==> src/rtl/rca_seq_pkg.sv <==
// rca_seq_pkg: shared definitions for the multi-cycle ripple-carry adder.
//   state_e : controller states
//   nch()   : number of chunk passes per operation (WIDTH/CHUNK)
//   cnt_w() : chunk counter width, at least 1 bit
package rca_seq_pkg;

  typedef enum logic [1:0] {
    IDLE = 2'd0,
    RUN  = 2'd1,
    DONE = 2'd2
  } state_e;

  function automatic int nch(input int width, input int chunk);
    return width / chunk;
  endfunction

  function automatic int cnt_w(input int width, input int chunk);
    return (width / chunk > 1) ? $clog2(width / chunk) : 1;
  endfunction

endpackage

==> src/rtl/rca_chunk.sv <==
// rca_chunk: combinational CHUNK-bit ripple-carry chain of full adders with
// gate-level fault injection.
//   a_i, b_i     : chunk operands
//   c_i          : carry into FA0
//   fault_en_bus : per-gate fault enable (FA k: sum gate GID_BASE+2k,
//                  carry gate GID_BASE+2k+1)
//   fault_val    : value forced onto every enabled gate output
//   sum_o        : chunk sum
//   cout_o       : carry out of the MSB FA
//   cmsb_o       : carry into the MSB FA (for signed overflow)
module rca_chunk #(
  parameter int CHUNK    = 4,
  parameter int NG       = 128,
  parameter int GID_BASE = 0
) (
  input  logic [CHUNK-1:0] a_i,
  input  logic [CHUNK-1:0] b_i,
  input  logic             c_i,
  input  logic [NG-1:0]    fault_en_bus,
  input  logic             fault_val,
  output logic [CHUNK-1:0] sum_o,
  output logic             cout_o,
  output logic             cmsb_o
);

  if (CHUNK < 2) begin : g_bad_chunk
    $error("rca_chunk: CHUNK must be >= 2");
  end
  if (GID_BASE < 0 || GID_BASE + 2*CHUNK > NG) begin : g_bad_gid
    $error("rca_chunk: gate IDs GID_BASE..GID_BASE+2*CHUNK-1 must lie inside the fault bus");
  end

  logic [CHUNK:0] carry;
  assign carry[0] = c_i;

  for (genvar k = 0; k < CHUNK; k++) begin : g_fa
    localparam int GID_S = GID_BASE + 2*k;
    localparam int GID_C = GID_BASE + 2*k + 1;
    logic sum_raw, co_raw;
    assign sum_raw      = a_i[k] ^ b_i[k] ^ carry[k];
    assign co_raw       = (a_i[k] & b_i[k]) | (carry[k] & (a_i[k] ^ b_i[k]));
    assign sum_o[k]     = fault_en_bus[GID_S] ? fault_val : sum_raw;
    assign carry[k+1]   = fault_en_bus[GID_C] ? fault_val : co_raw;
  end

  assign cout_o = carry[CHUNK];
  assign cmsb_o = carry[CHUNK-1];

  // Only 2*CHUNK bits of the campaign-wide bus belong to this chunk.
  logic unused_fault_bits;
  assign unused_fault_bits = ^fault_en_bus;

endmodule

==> src/rtl/rca_seq.sv <==
// rca_seq: WIDTH-bit adder/subtractor that reuses one CHUNK-bit faultable
// ripple-carry datapath over WIDTH/CHUNK cycles.
//   clk, rst_n            : clock, synchronous active-low reset
//   in_valid / in_ready   : operand handshake (a, b, cin, sub)
//   fault_en_bus, fault_val : live gate-level faults on the shared chunk
//   out_valid / out_ready : result handshake (s, cout, ovf)
//
// state | meaning
// IDLE  | waiting for operands, in_ready=1
// RUN   | one chunk per cycle, LSB chunk first
// DONE  | result held until out_ready
module rca_seq
  import rca_seq_pkg::*;
#(
  parameter int WIDTH    = 16,
  parameter int CHUNK    = 4,
  parameter int NG       = 128,
  parameter int GID_BASE = 0
) (
  input  logic             clk,
  input  logic             rst_n,
  input  logic             in_valid,
  output logic             in_ready,
  input  logic [WIDTH-1:0] a,
  input  logic [WIDTH-1:0] b,
  input  logic             cin,
  input  logic             sub,
  input  logic [NG-1:0]    fault_en_bus,
  input  logic             fault_val,
  output logic             out_valid,
  input  logic             out_ready,
  output logic [WIDTH-1:0] s,
  output logic             cout,
  output logic             ovf
);

  if (CHUNK < 2 || WIDTH % CHUNK != 0) begin : g_bad_width
    $error("rca_seq: WIDTH must be a multiple of CHUNK and CHUNK >= 2");
  end

  localparam int NCH_P = nch(WIDTH, CHUNK);
  localparam int CW    = cnt_w(WIDTH, CHUNK);

  state_e           state_q, state_d;
  logic [CW-1:0]    cnt_q, cnt_d;
  logic [WIDTH-1:0] a_sh_q, a_sh_d;
  logic [WIDTH-1:0] b_sh_q, b_sh_d;
  logic [WIDTH-1:0] s_sh_q, s_sh_d;
  logic             carry_q, carry_d;
  logic             cout_q, cout_d;
  logic             ovf_q, ovf_d;

  logic [CHUNK-1:0] ch_sum;
  logic             ch_cout, ch_cmsb;

  rca_chunk #(
    .CHUNK   (CHUNK),
    .NG      (NG),
    .GID_BASE(GID_BASE)
  ) u_chunk (
    .a_i         (a_sh_q[CHUNK-1:0]),
    .b_i         (b_sh_q[CHUNK-1:0]),
    .c_i         (carry_q),
    .fault_en_bus(fault_en_bus),
    .fault_val   (fault_val),
    .sum_o       (ch_sum),
    .cout_o      (ch_cout),
    .cmsb_o      (ch_cmsb)
  );

  assign in_ready  = rst_n && (state_q == IDLE);
  assign out_valid = (state_q == DONE);
  assign s         = s_sh_q;
  assign cout      = cout_q;
  assign ovf       = ovf_q;

  always_comb begin
    state_d = state_q;
    cnt_d   = cnt_q;
    a_sh_d  = a_sh_q;
    b_sh_d  = b_sh_q;
    s_sh_d  = s_sh_q;
    carry_d = carry_q;
    cout_d  = cout_q;
    ovf_d   = ovf_q;
    case (state_q)
      IDLE: begin
        if (in_valid) begin
          a_sh_d  = a;
          b_sh_d  = sub ? ~b : b;
          carry_d = sub | cin;
          cnt_d   = '0;
          state_d = RUN;
        end
      end
      RUN: begin
        a_sh_d  = a_sh_q >> CHUNK;
        b_sh_d  = b_sh_q >> CHUNK;
        // Each chunk enters at the top, so after NCH passes the LSB chunk
        // has been pushed down to bit 0.
        s_sh_d  = (s_sh_q >> CHUNK) | (WIDTH'(ch_sum) << (WIDTH - CHUNK));
        carry_d = ch_cout;
        cnt_d   = cnt_q + CW'(1);
        if (cnt_q == CW'(NCH_P - 1)) begin
          cout_d  = ch_cout;
          ovf_d   = ch_cmsb ^ ch_cout;
          state_d = DONE;
        end
      end
      DONE: begin
        if (out_ready) state_d = IDLE;
      end
      default: state_d = IDLE;
    endcase
  end

  always_ff @(posedge clk) begin
    if (!rst_n) begin
      state_q <= IDLE;
      cnt_q   <= '0;
      a_sh_q  <= '0;
      b_sh_q  <= '0;
      s_sh_q  <= '0;
      carry_q <= 1'b0;
      cout_q  <= 1'b0;
      ovf_q   <= 1'b0;
    end else begin
      state_q <= state_d;
      cnt_q   <= cnt_d;
      a_sh_q  <= a_sh_d;
      b_sh_q  <= b_sh_d;
      s_sh_q  <= s_sh_d;
      carry_q <= carry_d;
      cout_q  <= cout_d;
      ovf_q   <= ovf_d;
    end
  end

endmodule

==> config.mk <==
export PLATFORM = ihp-sg13g2
export DESIGN_NAME = rca_seq
export DESIGN_NICKNAME = d
export VERILOG_FILES = /design/src/rtl/rca_seq_pkg.sv /design/src/rtl/rca_chunk.sv /design/src/rtl/rca_seq.sv
export SDC_FILE = /design/constraint.sdc
export NUM_CORES = 1
export LEC_CHECK = 0
export ABC_CLOCK_PERIOD_IN_PS = 1700
export BUFFER_PORTS_ARGS = -buffer_cell sg13g2_buf_2
export CAP_MARGIN = 5
export CORE_ASPECT_RATIO = 1.5
export CORE_UTILIZATION = 50
export DETAILED_ROUTE_END_ITERATION = 10
export PLACE_DENSITY_LB_ADDON = 0.15
export SLEW_MARGIN = 20
export SYNTH_ARGS = -nofsm -noshare
export SYNTH_HDL_FRONTEND = slang
export SYNTH_SLANG_ARGS = --single-unit
==> constraint.sdc <==
create_clock -name clk -period 1.7 [get_ports clk]
set_input_delay 0.34 -clock clk [delete_from_list [all_inputs] [get_ports clk]]
set_output_delay 0.34 -clock clk [all_outputs]
set_load 0.03 [all_outputs]
==> ihp-sg13g2_excerpts/config.mk <==
# Excerpt of ihp-sg13g2/config.mk
# A value set with ?= is a default, which the design's own settings replace.
export DONT_USE_CELLS += \
sg13g2_lgcp_1 \
sg13g2_sighold \
sg13g2_slgcp_1 \
sg13g2_dfrbp_2
export IO_PLACER_V ?= Metal2
export IO_PLACER_H ?= Metal3
export MIN_ROUTING_LAYER    ?= Metal2
export MAX_ROUTING_LAYER    ?= Metal5
==> ihp-sg13g2_excerpts/tech.lef <==
# Excerpt of ihp-sg13g2/lef/sg13g2_tech.lef
LAYER Metal2
  TYPE ROUTING ;
  DIRECTION VERTICAL ;
  PITCH 0.48 ;
  WIDTH 0.20 ;
END Metal2
LAYER Metal3
  TYPE ROUTING ;
  DIRECTION HORIZONTAL ;
  PITCH 0.42 ;
  WIDTH 0.20 ;
END Metal3
LAYER Metal4
  TYPE ROUTING ;
  DIRECTION VERTICAL ;
  PITCH 0.48 ;
  WIDTH 0.20 ;
END Metal4
LAYER Metal5
  TYPE ROUTING ;
  DIRECTION HORIZONTAL ;
  PITCH 0.42 ;
  WIDTH 0.20 ;
END Metal5
# Excerpt of ihp-sg13g2/lef/sg13g2_stdcell.lef
SITE CoreSite
  CLASS CORE ;
  SIZE 0.48 BY 3.78 ;
END CoreSite
==> ihp-sg13g2_excerpts/setRC.tcl <==
# Excerpt of ihp-sg13g2/setRC.tcl
# kohm/um and pF/um, for estimates until the routed wires are extracted.
set_layer_rc -layer Metal2 -resistance 2.53519E-03 -capacitance 1.69121E-04
set_layer_rc -layer Metal3 -resistance 1.54329E-03 -capacitance 1.82832E-04
set_layer_rc -layer Metal4 -resistance 6.31424E-04 -capacitance 1.66454E-04
set_layer_rc -layer Metal5 -resistance 6.84051E-04 -capacitance 8.57431E-05
set_wire_rc -signal -resistance 2.07259E-03 -capacitance 1.73072E-04
set_wire_rc -clock -resistance 2.48603E-03 -capacitance 1.44812E-04
==> ihp-sg13g2_excerpts/cells.lib <==
/* Parts of the Liberty data used for synthesis and timing (excerpt, values as in the source).
   Cells: for some kinds of gate, the type with the most total area after synthesis of run 1. It
   also covers part of the worst setup path after layout of run 1. Delay tables are given for some
   arcs of that path, cut to the rows and columns near its slews and loads. Further tables are
   examples, with their first few index points only. Everything else is left out. */
/* ihp-sg13g2/lib/sg13g2_stdcell_typ_1p20V_25C.lib */
library (sg13g2_stdcell_typ_1p20V_25C) {
  delay_model : table_lookup;
  capacitive_load_unit (1,pf);
  leakage_power_unit : "1pW";
  time_unit : "1ns";
  voltage_unit : "1V";
  input_threshold_pct_fall : 50;
  input_threshold_pct_rise : 50;
  nom_temperature : 25;
  nom_voltage : 1.2;
  output_threshold_pct_fall : 50;
  output_threshold_pct_rise : 50;
  slew_lower_threshold_pct_fall : 20;
  slew_lower_threshold_pct_rise : 20;
  slew_upper_threshold_pct_fall : 80;
  slew_upper_threshold_pct_rise : 80;
  operating_conditions (sg13g2_stdcell_typ_1p20V_25C) {
    process : 1;
    temperature : 25;
    voltage : 1.2;
  }
  lu_table_template (TIMING_DELAY_7x7ds1) {
    variable_1 : input_net_transition;
    variable_2 : total_output_net_capacitance;
  }
  power_lut_template (passive_POWER_7x1ds1) {
    variable_1 : input_transition_time;
  }
  cell (sg13g2_a21oi_1) {
    area : 9.072;
    cell_leakage_power : 114.477;
    pin (Y) {
      direction : "output";
      function : "!((A1*A2)+B1)";
      timing () {
        related_pin : "A2";
        timing_sense : negative_unate;
        timing_type : combinational;
        cell_fall (TIMING_DELAY_7x7ds1) {
          index_1 ("0.0186, 0.0966, 0.174");
          index_2 ("0.001, 0.0234");
          values ( \
            "0.0437264, 0.138243", \
            "0.0725252, 0.175583", \
            "0.0914559, 0.207923" \
          );
        }
      }
    }
    pin (A1) {
      direction : "input";
      capacitance : 0.00301392;
    }
    pin (A2) {
      direction : "input";
      capacitance : 0.00304949;
    }
    pin (B1) {
      direction : "input";
      capacitance : 0.00287829;
    }
  }
  cell (sg13g2_dfrbpq_1) {
    area : 48.9888;
    cell_leakage_power : 510.516;
    pin (Q) {
      direction : "output";
      function : "IQ";
      timing () {
        related_pin : "CLK";
        timing_sense : non_unate;
        timing_type : rising_edge;
        cell_fall (TIMING_DELAY_7x7ds1) {
          index_1 ("0.0186, 0.0966, 0.174");
          index_2 ("0.0234, 0.039, 0.0648");
          values ( \
            "0.209118, 0.243731, 0.300859", \
            "0.246853, 0.281603, 0.338701", \
            "0.272107, 0.306819, 0.363899" \
          );
        }
      }
    }
    pin (CLK) {
      direction : "input";
      capacitance : 0.00276968;
      internal_power () {
        rise_power (passive_POWER_7x1ds1) {
          index_1 ("0.0186, 0.0966, 0.174");
          values ( \
            "0.0110468, 0.0106605, 0.0106869" \
          );
        }
      }
    }
    pin (D) {
      direction : "input";
      capacitance : 0.00141962;
    }
    pin (RESET_B) {
      direction : "input";
      capacitance : 0.00508666;
    }
    ff (IQ,IQN) {
      clear : "RESET_B'";
      clocked_on : "CLK";
      next_state : "D";
    }
  }
  cell (sg13g2_nand2_1) {
    area : 7.2576;
    cell_leakage_power : 81.2456;
    pin (Y) {
      direction : "output";
      function : "!(A*B)";
    }
    pin (A) {
      direction : "input";
      capacitance : 0.00288593;
    }
    pin (B) {
      direction : "input";
      capacitance : 0.00297812;
    }
  }
  cell (sg13g2_nor2_1) {
    area : 7.2576;
    cell_leakage_power : 82.9235;
    pin (Y) {
      direction : "output";
      function : "!(A+B)";
    }
    pin (A) {
      direction : "input";
      capacitance : 0.00304068;
    }
    pin (B) {
      direction : "input";
      capacitance : 0.00291906;
    }
  }
  cell (sg13g2_nor2b_1) {
    area : 9.072;
    pin (Y) {
      direction : "output";
      function : "!(A+!B_N)";
      timing () {
        related_pin : "B_N";
        timing_sense : positive_unate;
        timing_type : combinational;
        cell_rise (TIMING_DELAY_7x7ds1) {
          index_1 ("0.174, 0.3294, 0.6408");
          index_2 ("0.001, 0.0234, 0.039");
          values ( \
            "0.126989, 0.258726, 0.348764", \
            "0.15766, 0.290193, 0.380441", \
            "0.199678, 0.335331, 0.425212" \
          );
        }
        cell_fall (TIMING_DELAY_7x7ds1) {
          index_1 ("0.0186, 0.0966, 0.174, 0.3294");
          index_2 ("0.001, 0.0234");
          values ( \
            "0.0589287, 0.112919", \
            "0.0923238, 0.147495", \
            "0.113054, 0.169206", \
            "0.141796, 0.200574" \
          );
        }
      }
    }
    pin (A) {
      direction : "input";
      capacitance : 0.00292348;
    }
    pin (B_N) {
      direction : "input";
      capacitance : 0.00226593;
    }
  }
  cell (sg13g2_o21ai_1) {
    area : 9.072;
    pin (Y) {
      direction : "output";
      function : "!((A1+A2)*B1)";
      timing () {
        related_pin : "A2";
        timing_sense : negative_unate;
        timing_type : combinational;
        cell_rise (TIMING_DELAY_7x7ds1) {
          index_1 ("0.0186, 0.0966");
          index_2 ("0.001, 0.0234, 0.039");
          values ( \
            "0.0584838, 0.216364, 0.323736", \
            "0.0878974, 0.251992, 0.359716" \
          );
        }
      }
    }
    pin (A1) {
      direction : "input";
      capacitance : 0.00337155;
    }
    pin (A2) {
      direction : "input";
      capacitance : 0.0033406;
    }
    pin (B1) {
      direction : "input";
      capacitance : 0.00320963;
    }
  }
  cell (sg13g2_xor2_1) {
    area : 14.5152;
    cell_leakage_power : 184.817;
    pin (X) {
      direction : "output";
      function : "(A^B)";
    }
    pin (A) {
      direction : "input";
      capacitance : 0.00574527;
    }
    pin (B) {
      direction : "input";
      capacitance : 0.00513561;
    }
  }
}
# Use of the excerpt's cells after synthesis of run 1

Instances and area:

| library cell     | number | area (um^2) |
|---|---|---|
| dfrbpq_1         | 55     | 2694.4 |
| a21oi_1          | 64     | 580.6 |
| nand2_1          | 72     | 522.5 |
| nor2_1           | 37     | 268.5 |
| xor2_1           | 18     | 261.3 |
| o21ai_1          | 18     | 163.3 |
| nor2b_1          | 4      | 36.3 |
| other types (24) | 107    | 1120.5 |
| total            | 375    | 5647.4 |

# Slew, load and delay along the final worst setup path of run 1

Extracted parasitics: loads include the wires, and delays are computed at the effective capacitance, not at the whole load.

Path type: register to register
Launch clock arrival: 0.2367 ns

Arc by arc:

| library cell | pins     | edge in and out | input wire delay (ns) | input slew (ns) | fanout | load capacitance (pF) | arc delay (ns) |
|---|---|---|---|---|---|---|---|
| dfrbpq_1     | CLK to Q | rise to fall    | 0.0000                | 0.0507          | 8      | 0.0336                | 0.2473 |
| nor2b_1      | B_N to Y | fall to fall    | 0.0002                | 0.1083          | 1      | 0.0054                | 0.1062 |
| o21ai_1      | A2 to Y  | fall to rise    | 0.0001                | 0.0335          | 3      | 0.0149                | 0.1626 |
| nor2b_1      | B_N to Y | rise to rise    | 0.0001                | 0.1758          | 1      | 0.0047                | 0.1493 |
| a21oi_1      | A2 to Y  | rise to fall    | 0.0000                | 0.0600          | 1      | 0.0036                | 0.0707 |
| a221oi_1     | B2 to Y  | fall to rise    | 0.0000                | 0.0455          | 2      | 0.0194                | 0.2811 |
| a221oi_1     | B1 to Y  | rise to fall    | 0.0004                | 0.2971          | 1      | 0.0030                | 0.1328 |

Arrival time: 1.3876 ns
Required time: 1.7987 ns
Path slack: 0.4111 ns

==> metrics.txt, run 1 <==
Hold Path Origin=a[12]; WHS Path Cells=3; Routed WL=10900 um; LEAKAGE=295 nW; period utilization=75.8%; cell taking the most area after synthesis=dfrbpq_1; post-route ant nets=0; fmax=just under 0.8 GHz; Worst-path clk slew=~50 ps; n_taps=0; Worst-Skew Late Latency=about 240 ps; Starting Density=50.9%; setup TNS=0 ps; top_reg_cell synth=dfrbpq_1; clock root cell=buf_4; top cells by count, synth=nand2_1, a21oi_1, dfrbpq_1; vias per inst=approximately 5.4; hpwl dp=approximately 8700 um; CTS Hold Bufs=0; r2r endpoint=carry_q$_SDFFE_PN0P_; Worst Hold Class=in2reg; skew final=7.20 ps; Mapped Area=5650 um^2; Pint=2.17 mW; worst-margin pin slew=319 ps; Die Width=about 120 um; via count=2801; Max-cap violations=0; global-route wire length before repair=between 15000 and 20000 um; CP Data Arrival Time=~1400 ps; r2r setup slk=about 410 ps; Metal4 WL=between 400 and 500 um; DRC=0; pre-CTS WS=226 ps; die area=a little over 20000 um^2; CTS tree=done; Crit path required time=approximately 1800 ps; cells on worst reg2reg path=6; Core Region=11100 um^2; Crit Path Class=reg2reg; Avg WL per Cell=about 21 um; largest net degree at the start of global routing=9; Metal2 WL=between 6000 and 7000 um; Mapped Cells=roughly 380; power per cell area=396 nW/um^2; gpl congestion=between 0.4 and 0.5; ranking of synthesized cells by area=dfrbpq_1, a21oi_1, nand2_1; Rel. slew slack=87.3%; overall power=roughly 2.7 mW; # diodes=0; nets@finish=about 700; postcts setup bufs=0; clock share of power=between 10% and 20%; IO Pins=~190; status=completed; Sw Share=19.4%; post-layout min period=between 1000 and 1500 ps; critical path fanouts, max=8; sw power=between 500 and 600 uW; # port buffers=66; initial antenna violation count=0; Slew Viols, Final=0; gr usage total=approximately 8%; Logic pwr share=12.7%; final number of hold-violating endpoints=0; Yosys reg bits=55; cts bufs inserted=9; Unique masters post-synth=31; max-fanout violation count=0; yosys synthesis warning count=1; Die Y=between 150 and 200 um; Iteration-0 DRC Markers=about 130; Reg power frac=a little over two thirds; CTS Buffer Depth=2; WL Metal3=between 4000 and 5000 um; post-cts sizing count=0; most frequent cell after synthesis=nand2_1; sequential-to-total area share from yosys stat=between 40% and 50%; Sinks on Clock Net=55; vias in the first global route=around 2800; worst hold endpoint=a_sh_q[12]$_SDFFE_PN0P_; H-tree levels=3; Pre-antenna DRT Iters=4; Syn-to-layout area delta=20.0%; Worst Setup Start Kind=flop; top cell type's share of synthesized area=a little under half; Syn Area/Cell=about 15 um^2; fraction of layout cells with a size suffix above 1=between 10% and 20%; gr ovfl total=0; reg2reg start=a_sh_q[2]$_SDFFE_PN0P_; FP Rows=34; RSZ-0062 raised after global routing=false; # setup viols final=0; critical path capture point type=flop; final worst setup slack=411 ps; VDD IR-drop max=6.16 mV
## cell type report
type	instances	area [um^2]
Clock buffer	9	131
Inverter	12	65.3
Fill cell	624	4330
Tie cell	55	399
Multi-Input combinational cell	282	2620
Sequential cell	55	2690
Clock inverter	1	5.44
Timing Repair Buffer	102	865
## routing by layer
metal / track usage [%] / part of all wire [%]
Metal2: 22.2 / 58
Metal3: 9.98 / 38
Metal5: 0 / 0.055
Metal4: 0.395 / 4.6
## registers in the layout, indices dropped and copies added (netlist names)
register	flops
b_sh_q	16
state_q	2
s	16
a_sh_q	16
ovf	1
cout	1
cnt_q	2
carry_q	1
## how the worst max path moves through the flow
| stage | start | end | cells past startpoint |
|---|---|---|---|
| 2_1_floorplan | fault_en_bus[3] | carry_q$_SDFFE_PN0P_ | 7 |
| 3_3_place_gp | fault_en_bus[3] | carry_q$_SDFFE_PN0P_ | 7 |
| 3_5_place_dp | fault_en_bus[3] | carry_q$_SDFFE_PN0P_ | 7 |
| 4_1_cts | a_sh_q[2]$_SDFFE_PN0P_ | carry_q$_SDFFE_PN0P_ | 6 |
| 5_1_grt | a_sh_q[2]$_SDFFE_PN0P_ | carry_q$_SDFFE_PN0P_ | 6 |
| 6_report | a_sh_q[2]$_SDFFE_PN0P_ | carry_q$_SDFFE_PN0P_ | 6 |
## cells in the final DEF (no fill, tap or decap), types with 5 or more instances in the layout
master	instances
a21oi_1	64
o21ai_1	18
buf_1	33
xor2_1	18
tiehi	55
nor2_1	37
dfrbpq_1	55
nand2_1	72
a22oi_1	22
nand3_1	8
buf_4	9
xnor2_1	5
inv_1	13
buf_2	69
## critical path: stages (launching register included)
cell and delay, ps:
dfrbpq_1 250, nor2b_1 110, o21ai_1 160, nor2b_1 150, a21oi_1 70, a221oi_1 280
a221oi_1 130
## through the flow
step                      area (um^2)  util [%]  cells  hold slack (ps)
after global placement           6640      59.8    506              279
after CTS                        6780      61.0    516              264
after global routing             6780      61.0    516              252
after detailed placement         6640      59.8    506              285
final                            6780      61.0    516              276
after floorplan                  6040         -    429              274
## power groups by stage
stage               clock network (mW)  registers (mW)  logic [mW]
floorplan                            0            1.89       0.224
global placement                     0            1.89       0.332
detailed placement                   0            1.90       0.339
CTS                              0.489            1.87       0.340
global route                     0.536            1.87       0.386
finish                           0.476            1.87       0.342
## cell families after synthesis
group | share of synthesized area [%]
xor gates and xnor gates | 5.91
buffers and inverters | 5.82
muxes | 0.996
AOI/OAI and AO/OA | 18.8
other | 0.129
and+or+nand+nor | 20.6
DFF | 47.7
Power figures use the tool's default switching activity.
==> run 2, diff against run 1 <==
Settings changed: ABC_AREA from default to 1, ABC_CLOCK_PERIOD_IN_PS 1700 to 1000, CORE_UTILIZATION 50 to 41.
Clock period 1.7 ns to 1 ns, I/O delays scaled along.
==> run 2 against run 1 <==
The flow now finishes with violations (negative setup slack). First-iteration DRC count shrank 8.3%. Register-to-register slack lost 720 ps. Sequential share of layout area grew 0.10 points. Maximum frequency shrank 1.7%. Power grew 77%. Clock-buffer cell count is the same. Final area is essentially flat. Largest power group unchanged. Largest cell class unchanged. Core utilization shrank 6.5 points. Non-clock buffer count grew 42.
==> metrics.txt, run 2 <==
Metal4 WL=324 um; IO Pins=between 150 and 200; Pre-antenna DRT Iters=4; top cell type's share of synthesized area=between 50% and 60%; clock root cell=buf_4; fin area=about 6800 um^2; Min Hold Slack=between 150 and 200 ps; Final Non-Filler Cells=approximately 500; nets@finish=between 600 and 700; Die Width=approximately 130 um; failing checks=negative setup slack; Slew Viols, Final=0; n_taps=0; WL Metal3=3940 um; Routed WL=between 10000 and 15000 um; Crit path required time=between 1000 and 1500 ps; critical path fanouts, max=3; sequential-to-total area share from yosys stat=a little over half; global-route wire length before repair=about 17000 um; yosys synthesis warning count=1; gr usage total=between 7 and 8%; WHS Path Cells=3; Metal2 WL=between 6000 and 7000 um; CP max-delay cell=dfrbpq_2; r2r endpoint=ovf$_SDFFE_PN0P_; Crit Path Class=reg2reg; Die Y=between 150 and 200 um; H-tree levels=3; overall power=approximately 4.8 mW; Core Region=~12000 um^2; commonest non-fill, non-tap cells in the layout=buf_2, a21oi_1, tiehi; vias per inst=just over 5; Worst Hold Class=in2reg; post-synthesis compound-gate area fraction=between 20 and 25%; CP Data Arrival Time=roughly 1400 ps; power per cell area=approximately 700 nW/um^2; mux share of post-synthesis cell area=0%; max-fanout violation count=0; top cells by count, synth=a21oi_1, dfrbpq_1, o21ai_1; CTS tree=done; final number of hold-violating endpoints=0; LEAKAGE=382 nW; fraction of layout cells with a size suffix above 1=between 20 and 30%; Mapped Area=5170 um^2; Hold Path Origin=a[12]; Worst-path clk slew=around 50 ps; most frequent cell after synthesis=a21oi_1; crit path cell chain=inv_2 -> nand2_2 -> nand3_1 -> nand2_2 -> nand3_1 -> nand2_2 -> nand3_1 -> nand2_2 -> nand3_1 -> nand2_2 -> nand2_2 -> nand2_2 -> nand2_2 -> a21oi_2; Yosys reg bits=55; # port buffers=66; largest family of logic cells by synthesized area=compound AO/OA/AOI/OAI gates; worst hold endpoint=a_sh_q[12]$_SDFFE_PN0P_; period utilization=131%; DP Area=~6500 um^2; Mapped Cells=roughly 320; Max-cap violations=0; DRC=0; XOR/XNOR Fraction of Synth Area=5.33%; placed cells=479; via count=2541; status=finished, violations left; # setup viols final=6; pre-CTS WS=-242 ps; CP max stage delay=~210 ps; most used cell, CP=nand2_2; r2r setup slk=-310 ps; skew final=approximately 5.0 ps; cts bufs inserted=9; Unique masters post-synth=25; Avg WL per Cell=20.9 um; Syn-to-layout area delta=31.0%; largest net degree at the start of global routing=9; cells on worst reg2reg path=14; gr ovfl total=0; Critical path origin=a_sh_q[0]$_SDFFE_PN0P_; initial antenna violation count=0; Iteration-0 DRC Markers=about 120; Fill cells=slightly above 700; Sinks on Clock Net=55; CTS Hold Bufs=0; # diodes=0; critical path capture point type=flop; worst-margin pin slew=approximately 170 ps; commonest non-fill, non-tap cell in the layout=buf_2; Syn Area/Cell=approximately 16 um^2; gpl congestion=0.501; top_reg_cell synth=dfrbpq_1; cell taking the most area after synthesis=dfrbpq_1; post-route ant nets=0; post-synthesis simple-gate area fraction=around 13%; RSZ-0062 raised after global routing=true; CTS Buffer Depth=2; VDD IR-drop max=5.02 mV; FP Rows=36; Rel. slew slack=a little over 90%; final worst setup slack=-312 ps; reg2reg start=a_sh_q[0]$_SDFFE_PN0P_; delay-heaviest family, CP=simple AND/OR/NAND/NOR gates; Worst-Skew Late Latency=approximately 240 ps; Starting Density=a little over two fifths; die area=approximately 22000 um^2; hpwl dp=8350 um; fmax=about 0.76 GHz; ranking of synthesized cells by area=dfrbpq_1, a21oi_1, o21ai_1; post-layout min period=approximately 1300 ps; worst path bufs/invs=1; vias in the first global route=approximately 2700; Worst Setup Start Kind=flop
[run 2: cell count changes in the layout (fill, tap and decap cells not counted), moves of 4 or more]
| cell | previous run | this run |
|---|---|---|
| and2_1 | 4 | 0 |
| a22oi_1 | 22 | 13 |
| buf_4 | 9 | 15 |
| buf_1 | 33 | 53 |
| inv_1 | 13 | 19 |
| o21ai_1 | 18 | 31 |
| nand4_1 | 4 | 0 |
| nor2b_1 | 4 | 17 |
| buf_2 | 69 | 82 |
| a21oi_2 | 1 | 5 |
| xnor2_1 | 5 | 0 |
| nor2_1 | 37 | 13 |
| nand2_1 | 72 | 22 |
| nand2_2 | 0 | 12 |
[run 2: per-layer routing]
| layer | vias to the layer above | share of wire (%) | track usage [%] |
|---|---|---|---|
| Metal1 | 1437 | - | - |
| Metal2 | 1074 | 59 | 19.9 |
| Metal3 | 30 | 38 | 9.60 |
| Metal4 | 0 | 3.1 | 0.265 |
| Metal5 | - | 0 | 0 |
[run 2: report_power, final]
part           switching [mW]  internal, mW
registers              0.0645          3.17
clock network           0.460         0.335
logic                   0.412         0.322
[run 2: worst reg2reg max path, stage delays in order (launching register included)]
cell	delay, ps
dfrbpq_2	210
inv_2	40
nand2_2	40
nand3_1	120
nand2_2	70
nand3_1	120
nand2_2	50
nand3_1	110
nand2_2	60
nand3_1	100
nand2_2	60
nand2_2	70
nand2_2	40
nand2_2	50
a21oi_2	60
[run 2: metrics by stage]
stage | utilization (%) | TNS [ps]
final | 54.6 | -1580
after detailed placement | 52.2 | -1100
after global routing | 54.6 | -2020
after CTS | 54.1 | -1210
after floorplan | - | -342
after global placement | 52.2 | -756
[run 2: repair_timing]
action                                  CTS  global route
pin swaps                                 1             2
resized for setup                         5            16
setup buffers                            11             3
endpoints found under the setup margin    8            40
[run 2: final cells by class]
class,count,area [um^2],area share [%]
Clock buffer,9,131,1.93
Inverter,22,131,1.93
Clock inverter,1,5.44,0.0803
Sequential cell,55,2700,39.9
Timing Repair Buffer,144,1290,19.0
Tie cell,55,399,5.89
Multi-Input combinational cell,216,2120,31.3
[run 2: logic make-up (layout without fill, tap and decap cells)]
kind of cell | Yosys count | after routing
AO/OA/AOI/OAI | 120 | 120
XOR/XNOR | 19 | 19
buffers and inverters | 43 | 176
flip-flops | 55 | 55
other | 1 | 55
AND/OR/NAND/NOR | 77 | 77
[run 2: worst max path at each step]
stage,endpoint,cells past startpoint
2_1_floorplan,ovf$_SDFFE_PN0P_,14
3_3_place_gp,s[15]$_SDFFE_PN0P_,14
3_5_place_dp,ovf$_SDFFE_PN0P_,14
4_1_cts,ovf$_SDFFE_PN0P_,14
5_1_grt,ovf$_SDFFE_PN0P_,14
6_report,ovf$_SDFFE_PN0P_,14
